<file path="config.mk">
export PLATFORM = asap7
export DESIGN_NAME = rr_arbiter_4x16
export DESIGN_NICKNAME = d
export VERILOG_FILES = /design/src/rtl/rr_arbiter_4x16.sv
export SDC_FILE = /design/constraint.sdc
export NUM_CORES = 1
export LEC_CHECK = 0
export ABC_AREA = 1
export ABC_CLOCK_PERIOD_IN_PS = 705
export BUFFER_PORTS_ARGS = -buffer_cell BUFx2_ASAP7_75t_R
export CORE_MARGIN = 1
export CORE_UTILIZATION = 40
export CORNER = TC
export CTS_CLUSTER_SIZE = 16
export DETAILED_ROUTE_END_ITERATION = 10
export PLACE_DENSITY = 0.66
export SETUP_SLACK_MARGIN = 10.0
export SLEW_MARGIN = 25
export SYNTH_ARGS = -nofsm -noshare
export SYNTH_HDL_FRONTEND = slang
export SYNTH_SLANG_ARGS = --single-unit
export TNS_END_PERCENT = 100
</file>
<file path="constraint.sdc">
# times in ps, capacitances in fF
create_clock -name clk -period 705 [get_ports clk]
set_input_delay 141 -clock clk [delete_from_list [all_inputs] [get_ports clk]]
set_output_delay 141 -clock clk [all_outputs]
set_load 2 [all_outputs]
</file>
<file path="src/rtl/rr_arbiter_4x16.sv">
// Round-robin arbiter for 16 requesters with a bounded hold time, driving a
// 4-to-16 decoder that turns the registered winner index into a one-hot grant.

module decoder_4x16 (
   input  logic [3:0]  idx,
   input  logic        en,
   output logic [15:0] dec
);

   always_comb begin
      dec = 16'h0000;
      if (en) begin
         dec[idx] = 1'b1;
      end
   end

endmodule

module rr_arbiter_4x16 #(
   parameter int unsigned HOLD_MAX = 8
) (
   input  logic        clk,
   input  logic        rst,
   input  logic [15:0] req,
   output logic [3:0]  gnt_idx,
   output logic        gnt_en,
   output logic [15:0] gnt
);

   localparam int unsigned CntW = $clog2(HOLD_MAX + 1);
   localparam logic [CntW-1:0] HoldMax = CntW'(HOLD_MAX);
   localparam logic [CntW-1:0] HoldOne = CntW'(1);

   typedef enum logic {StIdle, StGrant} state_e;

   state_e          state_q, state_d;
   logic [3:0]      ptr_q, ptr_d;
   logic [CntW-1:0] hold_cnt_q, hold_cnt_d;
   logic [3:0]      gnt_idx_q, gnt_idx_d;
   logic            gnt_en_q, gnt_en_d;

   logic [15:0]     cur_oh;
   logic [15:0]     others;
   logic [3:0]      next_start;

   // First set bit of vec scanning start, start+1, ... with 4-bit wrap.
   function automatic logic [3:0] sel(input logic [3:0] start, input logic [15:0] vec);
      logic [3:0] res;
      logic [3:0] cand;
      logic       found;
      res   = start;
      found = 1'b0;
      for (int i = 0; i < 16; i++) begin
         cand = start + 4'(i);
         if (!found && vec[cand]) begin
            res   = cand;
            found = 1'b1;
         end
      end
      return res;
   endfunction

   always_comb begin
      cur_oh     = 16'h0001 << gnt_idx_q;
      others     = req & ~cur_oh;
      next_start = gnt_idx_q + 4'd1;
   end

   always_comb begin
      state_d    = state_q;
      ptr_d      = ptr_q;
      hold_cnt_d = hold_cnt_q;
      gnt_idx_d  = gnt_idx_q;
      gnt_en_d   = gnt_en_q;

      unique case (state_q)
         StIdle: begin
            gnt_en_d = 1'b0;
            if (|req) begin
               gnt_idx_d  = sel(ptr_q, req);
               gnt_en_d   = 1'b1;
               hold_cnt_d = HoldOne;
               state_d    = StGrant;
            end
         end

         StGrant: begin
            if (!req[gnt_idx_q]) begin
               ptr_d = next_start;
               if (|others) begin
                  // Hand off on the same edge so no idle cycle appears.
                  gnt_idx_d  = sel(next_start, others);
                  hold_cnt_d = HoldOne;
               end else begin
                  gnt_en_d   = 1'b0;
                  hold_cnt_d = '0;
                  state_d    = StIdle;
               end
            end else if ((hold_cnt_q == HoldMax) && (|others)) begin
               ptr_d      = next_start;
               gnt_idx_d  = sel(next_start, others);
               hold_cnt_d = HoldOne;
            end else if (hold_cnt_q != HoldMax) begin
               hold_cnt_d = hold_cnt_q + HoldOne;
            end
         end

         default: begin
            state_d = StIdle;
         end
      endcase
   end

   always_ff @(posedge clk) begin
      if (rst) begin
         state_q    <= StIdle;
         ptr_q      <= 4'h0;
         hold_cnt_q <= '0;
         gnt_idx_q  <= 4'h0;
         gnt_en_q   <= 1'b0;
      end else begin
         state_q    <= state_d;
         ptr_q      <= ptr_d;
         hold_cnt_q <= hold_cnt_d;
         gnt_idx_q  <= gnt_idx_d;
         gnt_en_q   <= gnt_en_d;
      end
   end

   assign gnt_idx = gnt_idx_q;
   assign gnt_en  = gnt_en_q;

   decoder_4x16 u_dec (
      .idx (gnt_idx_q),
      .en  (gnt_en_q),
      .dec (gnt)
   );

endmodule

</file>
==> results of run 1 <==
how the worst max path moves through the flow:
stage,from,endpoint,slack [ps],cells after the start
2_1_floorplan,req[6],gnt_idx[0],84,22
3_3_place_gp,gnt_idx[2],gnt_idx[0],44,20
3_5_place_dp,gnt_idx[2],gnt_idx[0],42,20
4_1_cts,gnt_idx[2],gnt_idx[0],45,20
5_1_grt,gnt_idx[2],gnt_idx[0],13,20
6_report,gnt_idx[0],gnt_idx[0],41,20
metrics by stage:
stage,power (mW),instance area (um2),hold slack (ps),setup slack [ps]
after global routing,1.200,84.87,82.14,12.68
after detailed placement,1.126,84.45,78.27,42.14
after global placement,1.122,84.45,78.50,44.26
after CTS,1.145,84.87,78.19,45.30
after floorplan,1.026,81.11,73.87,84.11
final,1.145,84.87,78.29,41.45
registers in the layout, summed over array words and instances (netlist names):
register    cells
state_q         1
gnt_en          1
ptr_q           4
hold_cnt_q      4
gnt_idx         4
cells in the mapped netlist (all sizes together) (3+ instances only):
cell type  number  area [um2]
OA211           6      0.6998
BUF            37       3.368
NAND3          15       2.799
AND4            5      0.5103
OR3            14       1.225
AND5            4      0.4666
AND2           41       3.587
OA22            3      0.4374
DFFHQN         14       4.082
AO21           50       4.403
XOR2           10       1.604
OR2             4      0.3499
AND3           24       2.100
NAND2         135       12.39
NOR3            3      0.6124
AOI22           5      0.7290
OAI21          84       9.798
AOI21         108       12.60
NOR2          110       10.26
INV           108       5.045
OA21           26       2.654
area by class of cell:
cell class	instances	area (um2)
Multi-Input combinational cell	657	68.61
Sequential cell	14	4.082
Clock buffer	4	0.4228
Tap cell	104	3.033
Timing Repair Buffer	47	3.674
Fill cell	1066	114.5
Inverter	108	5.045
cells by family (layout without fill, tap and decap cells):
kind of cell    after synthesis  after routing  share of synthesized area
flops                        14             14                    0.05033
simple gates                357            357                     0.4255
xor+xnor                     11             11                    0.02175
compound gates              289            289                     0.3987
buf+inv                     145            159                     0.1037
critical path, cell delays in order (launching register included):
cell and delay, ps:
DFFHQNx1 83, BUFx6f 45, NOR2x2 41, NOR2x1 62, AND2x2 33, AO21x1 20
NAND2x1 16, NAND2x1 19, AOI21x1 23, NAND3x2 35, NOR3x2 28, NAND3x2 30
NOR2x2 26, NAND2x2 19, NOR2x2 17, NAND2x1 33, AND3x1 40, NAND2x1 12
AOI21x1 19, OAI21x1 16, AOI21x1 15
power breakdown:
part | internal [mW] | switching, mW | total, mW
clock network | 0.0103 | 0.00787 | 0.0181
logic | 0.397 | 0.677 | 1.07
registers | 0.0352 | 0.0181 | 0.0532
cells in the final DEF, fill, tap and decap left out, types with 2 or more instances in the layout:
| cell type | count |
|---|---|
| NAND3x2 | 3 |
| INVx4 | 2 |
| AOI211x1 | 2 |
| NAND3x1 | 12 |
| NOR2x2 | 11 |
| AOI21x1 | 108 |
| AO22x1 | 2 |
| BUFx4 | 3 |
| OA22x2 | 3 |
| AO21x1 | 48 |
| AND3x1 | 24 |
| INVx3 | 3 |
| OA21x2 | 26 |
| OR2x2 | 4 |
| OR3x1 | 14 |
| NAND2x2 | 10 |
| NOR3x1 | 2 |
| AO221x1 | 2 |
| AND2x2 | 41 |
| INVx1 | 96 |
| INVx2 | 6 |
| NOR2x1 | 99 |
| DFFHQNx1 | 14 |
| OA211x2 | 6 |
| OAI21x1 | 84 |
| NAND2x1 | 125 |
| AND5x1 | 4 |
| AO21x2 | 2 |
| BUFx2 | 38 |
| BUFx6f | 2 |
| BUFx3 | 7 |
| XOR2x2 | 10 |
| OR4x1 | 2 |
| AND4x1 | 5 |
| AOI22x1 | 5 |
layer usage:
layer,up-vias,wire length [um],GRT usage
M7,-,0,0
M6,0,0,0
M5,0,18,0.009774
M4,22,163,0.008666
M3,357,937,0.1799
M2,3655,804,0.2279
M1,2721,-,-
==> impl_metrics.py, run 1 <==
metrics = {
    "status": {
        "status": "finished, final reports clean",
    },
    "floorplan": {
        "num_rows": 52,
        "die_y_um": 16.24,
        "core_area_um2": 199.4,
        "die-area_um2": 263.7,
        "io_pins": 39,
        "fp.dieW_um": 16.24,
        "start_util": 0.4068,
    },
    "pwr": {
        "leakagePower_nw": 67.83,
        "peakVddDrop_mv": 2.883,
        "power.density_nw_per_um2": 13500,
    },
    "placement": {
        "portBuffers": 38,
        "dpl.hpwl_um": 1641,
        "numPlacedInstances": 930,
        "gp_congestion": 0.5876,
    },
    "critical_path": {
        "cp-end-kind": "flip-flop",
        "arrival_ps": 702,
        "r2r-start": "gnt_idx[0]",
        "cp.required_ps": 744,
        "worstSetupPathType": "reg -> reg",
        "rrSetupSlack_ps": 41,
        "crit_path_start_kind": "flip-flop",
        "crit_fanout": 26,
        "rr_worst_depth": 20,
        "rr_endpoint": "gnt_idx[0]",
    },
    "cells_and_area": {
        "drive_above_1_share": 0.2181,
        "utilization": 0.4256,
        "n_antenna_cell": 0,
        "final_nets": 849,
        "fin_cells": 934,
        "area_delta_synth_final_pct": 4.637,
    },
    "synthesis": {
        "synth-seq-area-share": 0.05033,
        "yosysUniqueCellTypes": 40,
        "synth_seq_cells": 14,
        "syn_nets": 834,
        "syn-cell-area_um2": 81.11,
        "yosysWarnings": 1,
        "synthCells": 816,
        "synthFlopType": "DFFHQNx1",
        "ys_async_sr_fraction": 0,
        "avgSynthCellArea_um2": 0.09940,
    },
    "global_route": {
        "grt_pass1_wl_um": 3043,
        "gr-total-overflow": 0,
        "grt_pass1_vias": 5998,
        "grtUsageTotal": 0.08889,
        "grt_max_degree": 28,
    },
    "sta": {
        "hold_violations": 0,
        "post-route-period-util": 0.9412,
        "tightest_slew_ps": 201.4,
        "fmax_ghz": 1.507,
        "fin_skew_ps": 2.537,
        "max_slew_margin": 0.3706,
        "final-setup-viol-count": 0,
        "slew_viol_final": 0,
        "final.setup.tns_ps": 0,
        "rsz0062_at_grt": "no",
        "min_period_ps": 663.6,
    },
    "drt": {
        "routed_via_density": 7.232,
        "dr_total_vias": 6755,
        "wl_um": 1923,
        "drcViolationCount": 0,
        "post_drt_wl_per_cell_um": 2.059,
        "detail-route-antenna-nets": 0,
        "drt_first_pass_iters": 4,
        "drtIter0Drc": 139,
    },
    "run": {
        "cap_violations": 0,
    },
    "clocking": {
        "clk_pin_slew_ps": 19,
        "root_buffer": "BUFx4",
        "ctsHoldBuffers": 0,
        "htree_levels": 1,
        "cts_setup_buffers": 0,
        "cts.sinks": 14,
        "cts_tree": "built",
        "cts_resized": 0,
        "numCtsBuffers": 3,
        "clockBufferDepth": 2,
        "clock_latency_ps": 50,
    },
    "hold_path": {
        "hold-path-endpoint": "hold_cnt_q[1]",
        "hp-class": "reg -> reg",
        "whs_path_depth": 2,
        "hold_path_startpoint": "hold_cnt_q[1]",
    },
}
No activity file was read; power rests on OpenSTA's default activity.
==> run 2, diff against run 1 <==
--- a/config.mk
+++ b/config.mk
@@ -14,6 +14,7 @@
 export CTS_CLUSTER_SIZE = 16
 export DETAILED_ROUTE_END_ITERATION = 10
 export PLACE_DENSITY = 0.66
+export RECOVER_POWER = 25
 export SETUP_SLACK_MARGIN = 10.0
 export SLEW_MARGIN = 25
 export SYNTH_ARGS = -nofsm -noshare
==> run 2 against run 1 <==
Net effect: global-route usage is the same; worst setup slack lost 2.5 ps; flip-flop and latch count is the same; critical path depth grew 2; sequential power shrank 0.8%; combinational power is essentially flat; critical path type unchanged; highest routed layer unchanged.
==> impl_metrics.py, run 2 (synthesis results as in run 1) <==
metrics = {
    "clocking": {
        "htree_levels": 1,
        "cts_tree": "built",
        "cts_resized": 0,
        "clockBufferDepth": 2,
        "ctsHoldBuffers": 0,
        "root_buffer": "BUFx4",
        "cts_setup_buffers": 0,
        "clock_latency_ps": 50,
        "numCtsBuffers": 3,
        "cts.sinks": 14,
        "clk_pin_slew_ps": 19,
    },
    "pwr": {
        "leakagePower_nw": 67.73,
        "combinationalPowerShare": 0.938,
        "power.switching_uw": 702.1,
        "seqPwrFrac": 0.046,
        "total_power_mw": 1.145,
        "power.density_nw_per_um2": 13500,
        "peakVddDrop_mv": 2.882,
        "p_int_uw": 442.6,
        "switching_share": 0.6133,
        "pwr-share-clk": 0.016,
    },
    "drt": {
        "detail-route-antenna-nets": 0,
        "dr_total_vias": 6755,
        "wl_um": 1923,
        "drtIter0Drc": 139,
        "post_drt_wl_per_cell_um": 2.059,
        "routed_via_density": 7.232,
        "drt_first_pass_iters": 4,
        "drcViolationCount": 0,
    },
    "cells_and_area": {
        "utilization": 0.4254,
        "drive_above_1_share": 0.2157,
        "area_delta_synth_final_pct": 4.583,
        "fill_cells": 1065,
        "multi_input_area_um2": 68.61,
        "seqCellArea_um2": 4.082,
        "layout_common_cells": "NAND2x1 (125), AOI21x1 (108), NOR2x1 (99)",
        "final_nets": 849,
        "layout_commonest_cell": "NAND2x1",
        "n_antenna_cell": 0,
    },
    "sta": {
        "fin_skew_ps": 2.537,
        "max_slew_margin": 0.3706,
        "min_period_ps": 666.1,
        "post-route-period-util": 0.9448,
        "final.setup.tns_ps": 0,
        "tightest_slew_ps": 201.4,
        "rsz0062_at_grt": "no",
        "fmax_ghz": 1.501,
        "slew_viol_final": 0,
        "hold_violations": 0,
        "final-setup-viol-count": 0,
    },
    "placement": {
        "dpl.hpwl_um": 1641,
        "gp_congestion": 0.5876,
        "portBuffers": 38,
    },
    "critical_path": {
        "worstSetupPathType": "reg -> reg",
        "crit_path_start_kind": "flip-flop",
        "cp.required_ps": 742,
        "cp-end-kind": "flip-flop",
        "arrival_ps": 703,
        "rrSetupSlack_ps": 39,
        "crit_fanout": 7,
        "rr_worst_depth": 22,
    },
    "floorplan": {
        "num_rows": 52,
        "io_pins": 39,
        "core_area_um2": 199.4,
        "die_y_um": 16.24,
        "fp.dieW_um": 16.24,
        "start_util": 0.4068,
        "die-area_um2": 263.7,
    },
    "global_route": {
        "grt_pass1_vias": 5998,
        "grt_pass1_wl_um": 3043,
        "gr-total-overflow": 0,
        "grt_max_degree": 28,
        "grtUsageTotal": 0.08889,
    },
    "hold_path": {
        "whs_path_depth": 2,
        "hp-class": "reg -> reg",
    },
    "status": {
        "status": "finished, final reports clean",
    },
    "run": {
        "cap_violations": 0,
    },
}
run 2: cell types whose count changed in the layout (fill, tap and decap cells not counted):
cell	previous run	this run
INVx1	96	98
INVx2	6	5
INVx3	3	2
run 2: cell type report:
class | instances | share of cell area
sequential | 14 | 0.04813
tap | 104 | 0.03575
multi-input combinational | 657 | 0.8089
clock buffer | 4 | 0.004985
inverter | 108 | 0.05895
timing repair buffer | 47 | 0.04331
run 2: worst max-delay path: stages (launching register included):
cell      delay, ps
DFFHQNx1         73
INVx1            53
NOR2x2           39
NAND2x2          33
INVx1            21
NOR2x2           25
NAND2x1          15
NAND2x1          21
INVx1            25
OAI21x1          17
AOI21x1          31
NAND3x2          34
NOR3x2           28
NAND3x2          30
NOR2x2           26
NAND2x2          19
NOR2x2           17
NAND2x1          33
AND3x1           40
NAND2x1          12
AOI21x1          19
OAI21x1          16
AOI21x1          15
run 2: layer usage:
| metal | wire (um) | GRT usage | vias up |
|---|---|---|---|
| M1 | - | - | 2721 |
| M2 | 804 | 0.2279 | 3655 |
| M3 | 937 | 0.1799 | 357 |
| M4 | 163 | 0.008666 | 22 |
| M5 | 18 | 0.009774 | 0 |
| M6 | 0 | 0 | 0 |
| M7 | 0 | 0 | - |
run 2: final timing paths:
check	from	endpoint
setup reg to reg	gnt_idx[3]	gnt_idx[0]
hold reg to reg	hold_cnt_q[1]	hold_cnt_q[1]
hold / removal	hold_cnt_q[1]	hold_cnt_q[1]
setup / recovery	gnt_idx[3]	gnt_idx[0]
run 2: through the flow:
step                cells  worst slack (ps)  hold WS [ps]  instance area, um2
floorplan             816             84.11         73.87               81.11
global placement      930             44.26         78.50               84.45
global route          934             9.254         82.14               84.83
CTS                   934             45.30         78.19               84.87
finish                934             38.92         78.29               84.83
detailed placement    930             42.14         78.27               84.45
run 2: power by group through the flow:
| stage | registers, mW | clock network [mW] | logic, mW |
|---|---|---|---|
| 2_1_floorplan | 0.0422 | 0 | 0.984 |
| 3_3_place_gp | 0.0542 | 0 | 1.07 |
| 3_5_place_dp | 0.0541 | 0 | 1.07 |
| 4_1_cts | 0.0533 | 0.0183 | 1.07 |
| 5_1_grt | 0.0537 | 0.0191 | 1.13 |
| 6_report | 0.0528 | 0.0181 | 1.07 |
==> run 3, diff against run 2 <==
--- a/config.mk
+++ b/config.mk
@@ -7,7 +7,7 @@
 export LEC_CHECK = 0
 export ABC_AREA = 1
 export ABC_CLOCK_PERIOD_IN_PS = 705
-export BUFFER_PORTS_ARGS = -buffer_cell BUFx2_ASAP7_75t_R
+export BUFFER_PORTS_ARGS = -buffer_cell BUFx4_ASAP7_75t_R
 export CORE_MARGIN = 1
 export CORE_UTILIZATION = 40
 export CORNER = TC
==> run 3 against run 2 <==
Net effect: power rose by 0.41%; core utilization rose by 0.61 points; clock power barely moved; hold slack improved by 0.088 ps; cell count rose by 0.11%; die area did not move; worst setup slack improved by 0.52 ps.
==> impl_metrics.py, run 3 (synthesis results as in run 1) <==
metrics = {
    "status": {
        "status": "finished, final reports clean",
    },
    "critical_path": {
        "cp_top_family": "simple AND/OR/NAND/NOR gates",
        "cp.required_ps": 744,
        "critPathBufInv": 1,
        "worstPathCellList": "BUFx6f > NOR2x2 > NOR2x1 > AND2x2 > AO21x1 > NAND2x1 > NAND2x1 > AOI21x1 > NAND3x2 > NOR3x2 > NAND3x2 > NOR2x2 > NAND2x2 > NOR2x2 > NAND2x1 > AND3x1 > NAND2x1 > AOI21x1 > OAI21x1 > AOI21x1",
        "crit_fanout": 26,
        "worstSetupPathType": "reg -> reg",
        "arrival_ps": 704,
        "slowest_delay_ps": 84,
        "cp_slowest_cell": "DFFHQNx1",
        "path_common_cell": "NAND2x1",
        "cp-end-kind": "flip-flop",
        "crit_path_start_kind": "flip-flop",
    },
    "pwr": {
        "peakVddDrop_mv": 2.875,
        "leakagePower_nw": 70.73,
        "power.density_nw_per_um2": 13360,
        "total_power_mw": 1.149,
    },
    "sta": {
        "fin_skew_ps": 3.008,
        "max_slew_margin": 0.3514,
        "min_period_ps": 665.6,
        "slew_viol_final": 0,
        "rsz0062_at_grt": "no",
        "hold_violations": 0,
        "final.setup.tns_ps": 0,
        "holdWs_ps": 78.37,
        "post-route-period-util": 0.9441,
        "fmax_ghz": 1.502,
        "tightest_slew_ps": 207.5,
        "final-setup-viol-count": 0,
    },
    "clocking": {
        "root_buffer": "BUFx4",
        "cts_tree": "built",
        "ctsHoldBuffers": 0,
        "numCtsBuffers": 3,
        "clockBufferDepth": 2,
        "clk_pin_slew_ps": 20,
        "htree_levels": 1,
        "cts_resized": 0,
        "clock_latency_ps": 50,
        "cts_setup_buffers": 0,
        "cts.sinks": 14,
    },
    "drt": {
        "dr_total_vias": 6856,
        "detail-route-antenna-nets": 0,
        "drcViolationCount": 0,
        "drt_first_pass_iters": 4,
        "routed_via_density": 7.333,
        "drtIter0Drc": 121,
        "post_drt_wl_per_cell_um": 2.076,
        "wl_um": 1941,
    },
    "global_route": {
        "gr-total-overflow": 0,
        "grt_pass1_wl_um": 3075,
        "grt_pass1_vias": 5922,
        "grtUsageTotal": 0.08946,
        "grt_max_degree": 27,
    },
    "cells_and_area": {
        "utilization": 0.4316,
        "drive_above_1_share": 0.2166,
        "multi_input_area_um2": 68.56,
        "layout_common_cells": "NAND2x1 (125), AOI21x1 (108), NOR2x1 (100)",
        "final_area_um2": 86.05,
        "fill_cells": 1105,
        "n_antenna_cell": 0,
        "layout_commonest_cell": "NAND2x1",
        "area_delta_synth_final_pct": 6.093,
        "final_nets": 850,
        "seqCellArea_um2": 4.082,
    },
    "floorplan": {
        "core_area_um2": 199.4,
        "die_y_um": 16.24,
        "io_pins": 39,
        "start_util": 0.4068,
        "num_rows": 52,
        "die-area_um2": 263.7,
        "fp.dieW_um": 16.24,
    },
    "placement": {
        "portBuffers": 38,
        "dpl.hpwl_um": 1660,
        "gp_congestion": 0.5762,
        "place_area_um2": 85.70,
    },
    "hold_path": {
        "hp-class": "reg -> reg",
    },
    "run": {
        "cap_violations": 0,
    },
}
## run 3: worst register-to-register path, stage delays in order (launching register included)
cell      delay, ps
DFFHQNx1         84
BUFx6f           47
NOR2x2           55
NOR2x1           61
AND2x2           34
AO21x1           21
NAND2x1          17
NAND2x1          19
AOI21x1          23
NAND3x2          35
NOR3x2           28
NAND3x2          30
NOR2x2           27
NAND2x2          20
NOR2x2           18
NAND2x1          33
AND3x1           40
NAND2x1          13
AOI21x1          19
OAI21x1          16
AOI21x1          15
## run 3: path summary, 6_finish.rpt
kind | to | depth (start not counted) | from | slack, ps
max | gnt_idx[0] | 20 | gnt_idx[0] | 39
min | hold_cnt_q[1] | 2 | hold_cnt_q[1] | 78
max reg2reg | gnt_idx[0] | 20 | gnt_idx[0] | 39
min reg2reg | hold_cnt_q[1] | 2 | hold_cnt_q[1] | 78
## run 3: final cells by class
type                    count  area share
clock buffers               4    0.004914
repair buffers             48     0.05727
inverters                 108     0.05845
flip-flops and latches     14     0.04744
well taps                 104     0.03524
multi-input cells         657      0.7967
## run 3: metrics by stage
step	worst slack, ps	instances
finish	39.44	935
global route	13.30	935
CTS	49.00	935
detailed placement	49.79	931
global placement	48.44	931
floorplan	84.11	816
## run 3: per-layer routing
metal | global-route usage | routed length [um] | vias up
M1 | - | - | 2723
M3 | 0.1838 | 971 | 381
M5 | 0.008377 | 14 | 0
M6 | 0 | 0 | 0
M4 | 0.01031 | 169 | 17
M7 | 0 | 0 | -
M2 | 0.2259 | 785 | 3735
## run 3: where the power goes
| group | leakage [nW] | switching, mW | internal [mW] | total [mW] |
|---|---|---|---|---|
| combinational | 67.1 | 0.677 | 0.402 | 1.08 |
| clock | 0.495 | 0.00792 | 0.0103 | 0.0182 |
| sequential | 3.16 | 0.0170 | 0.0351 | 0.0521 |
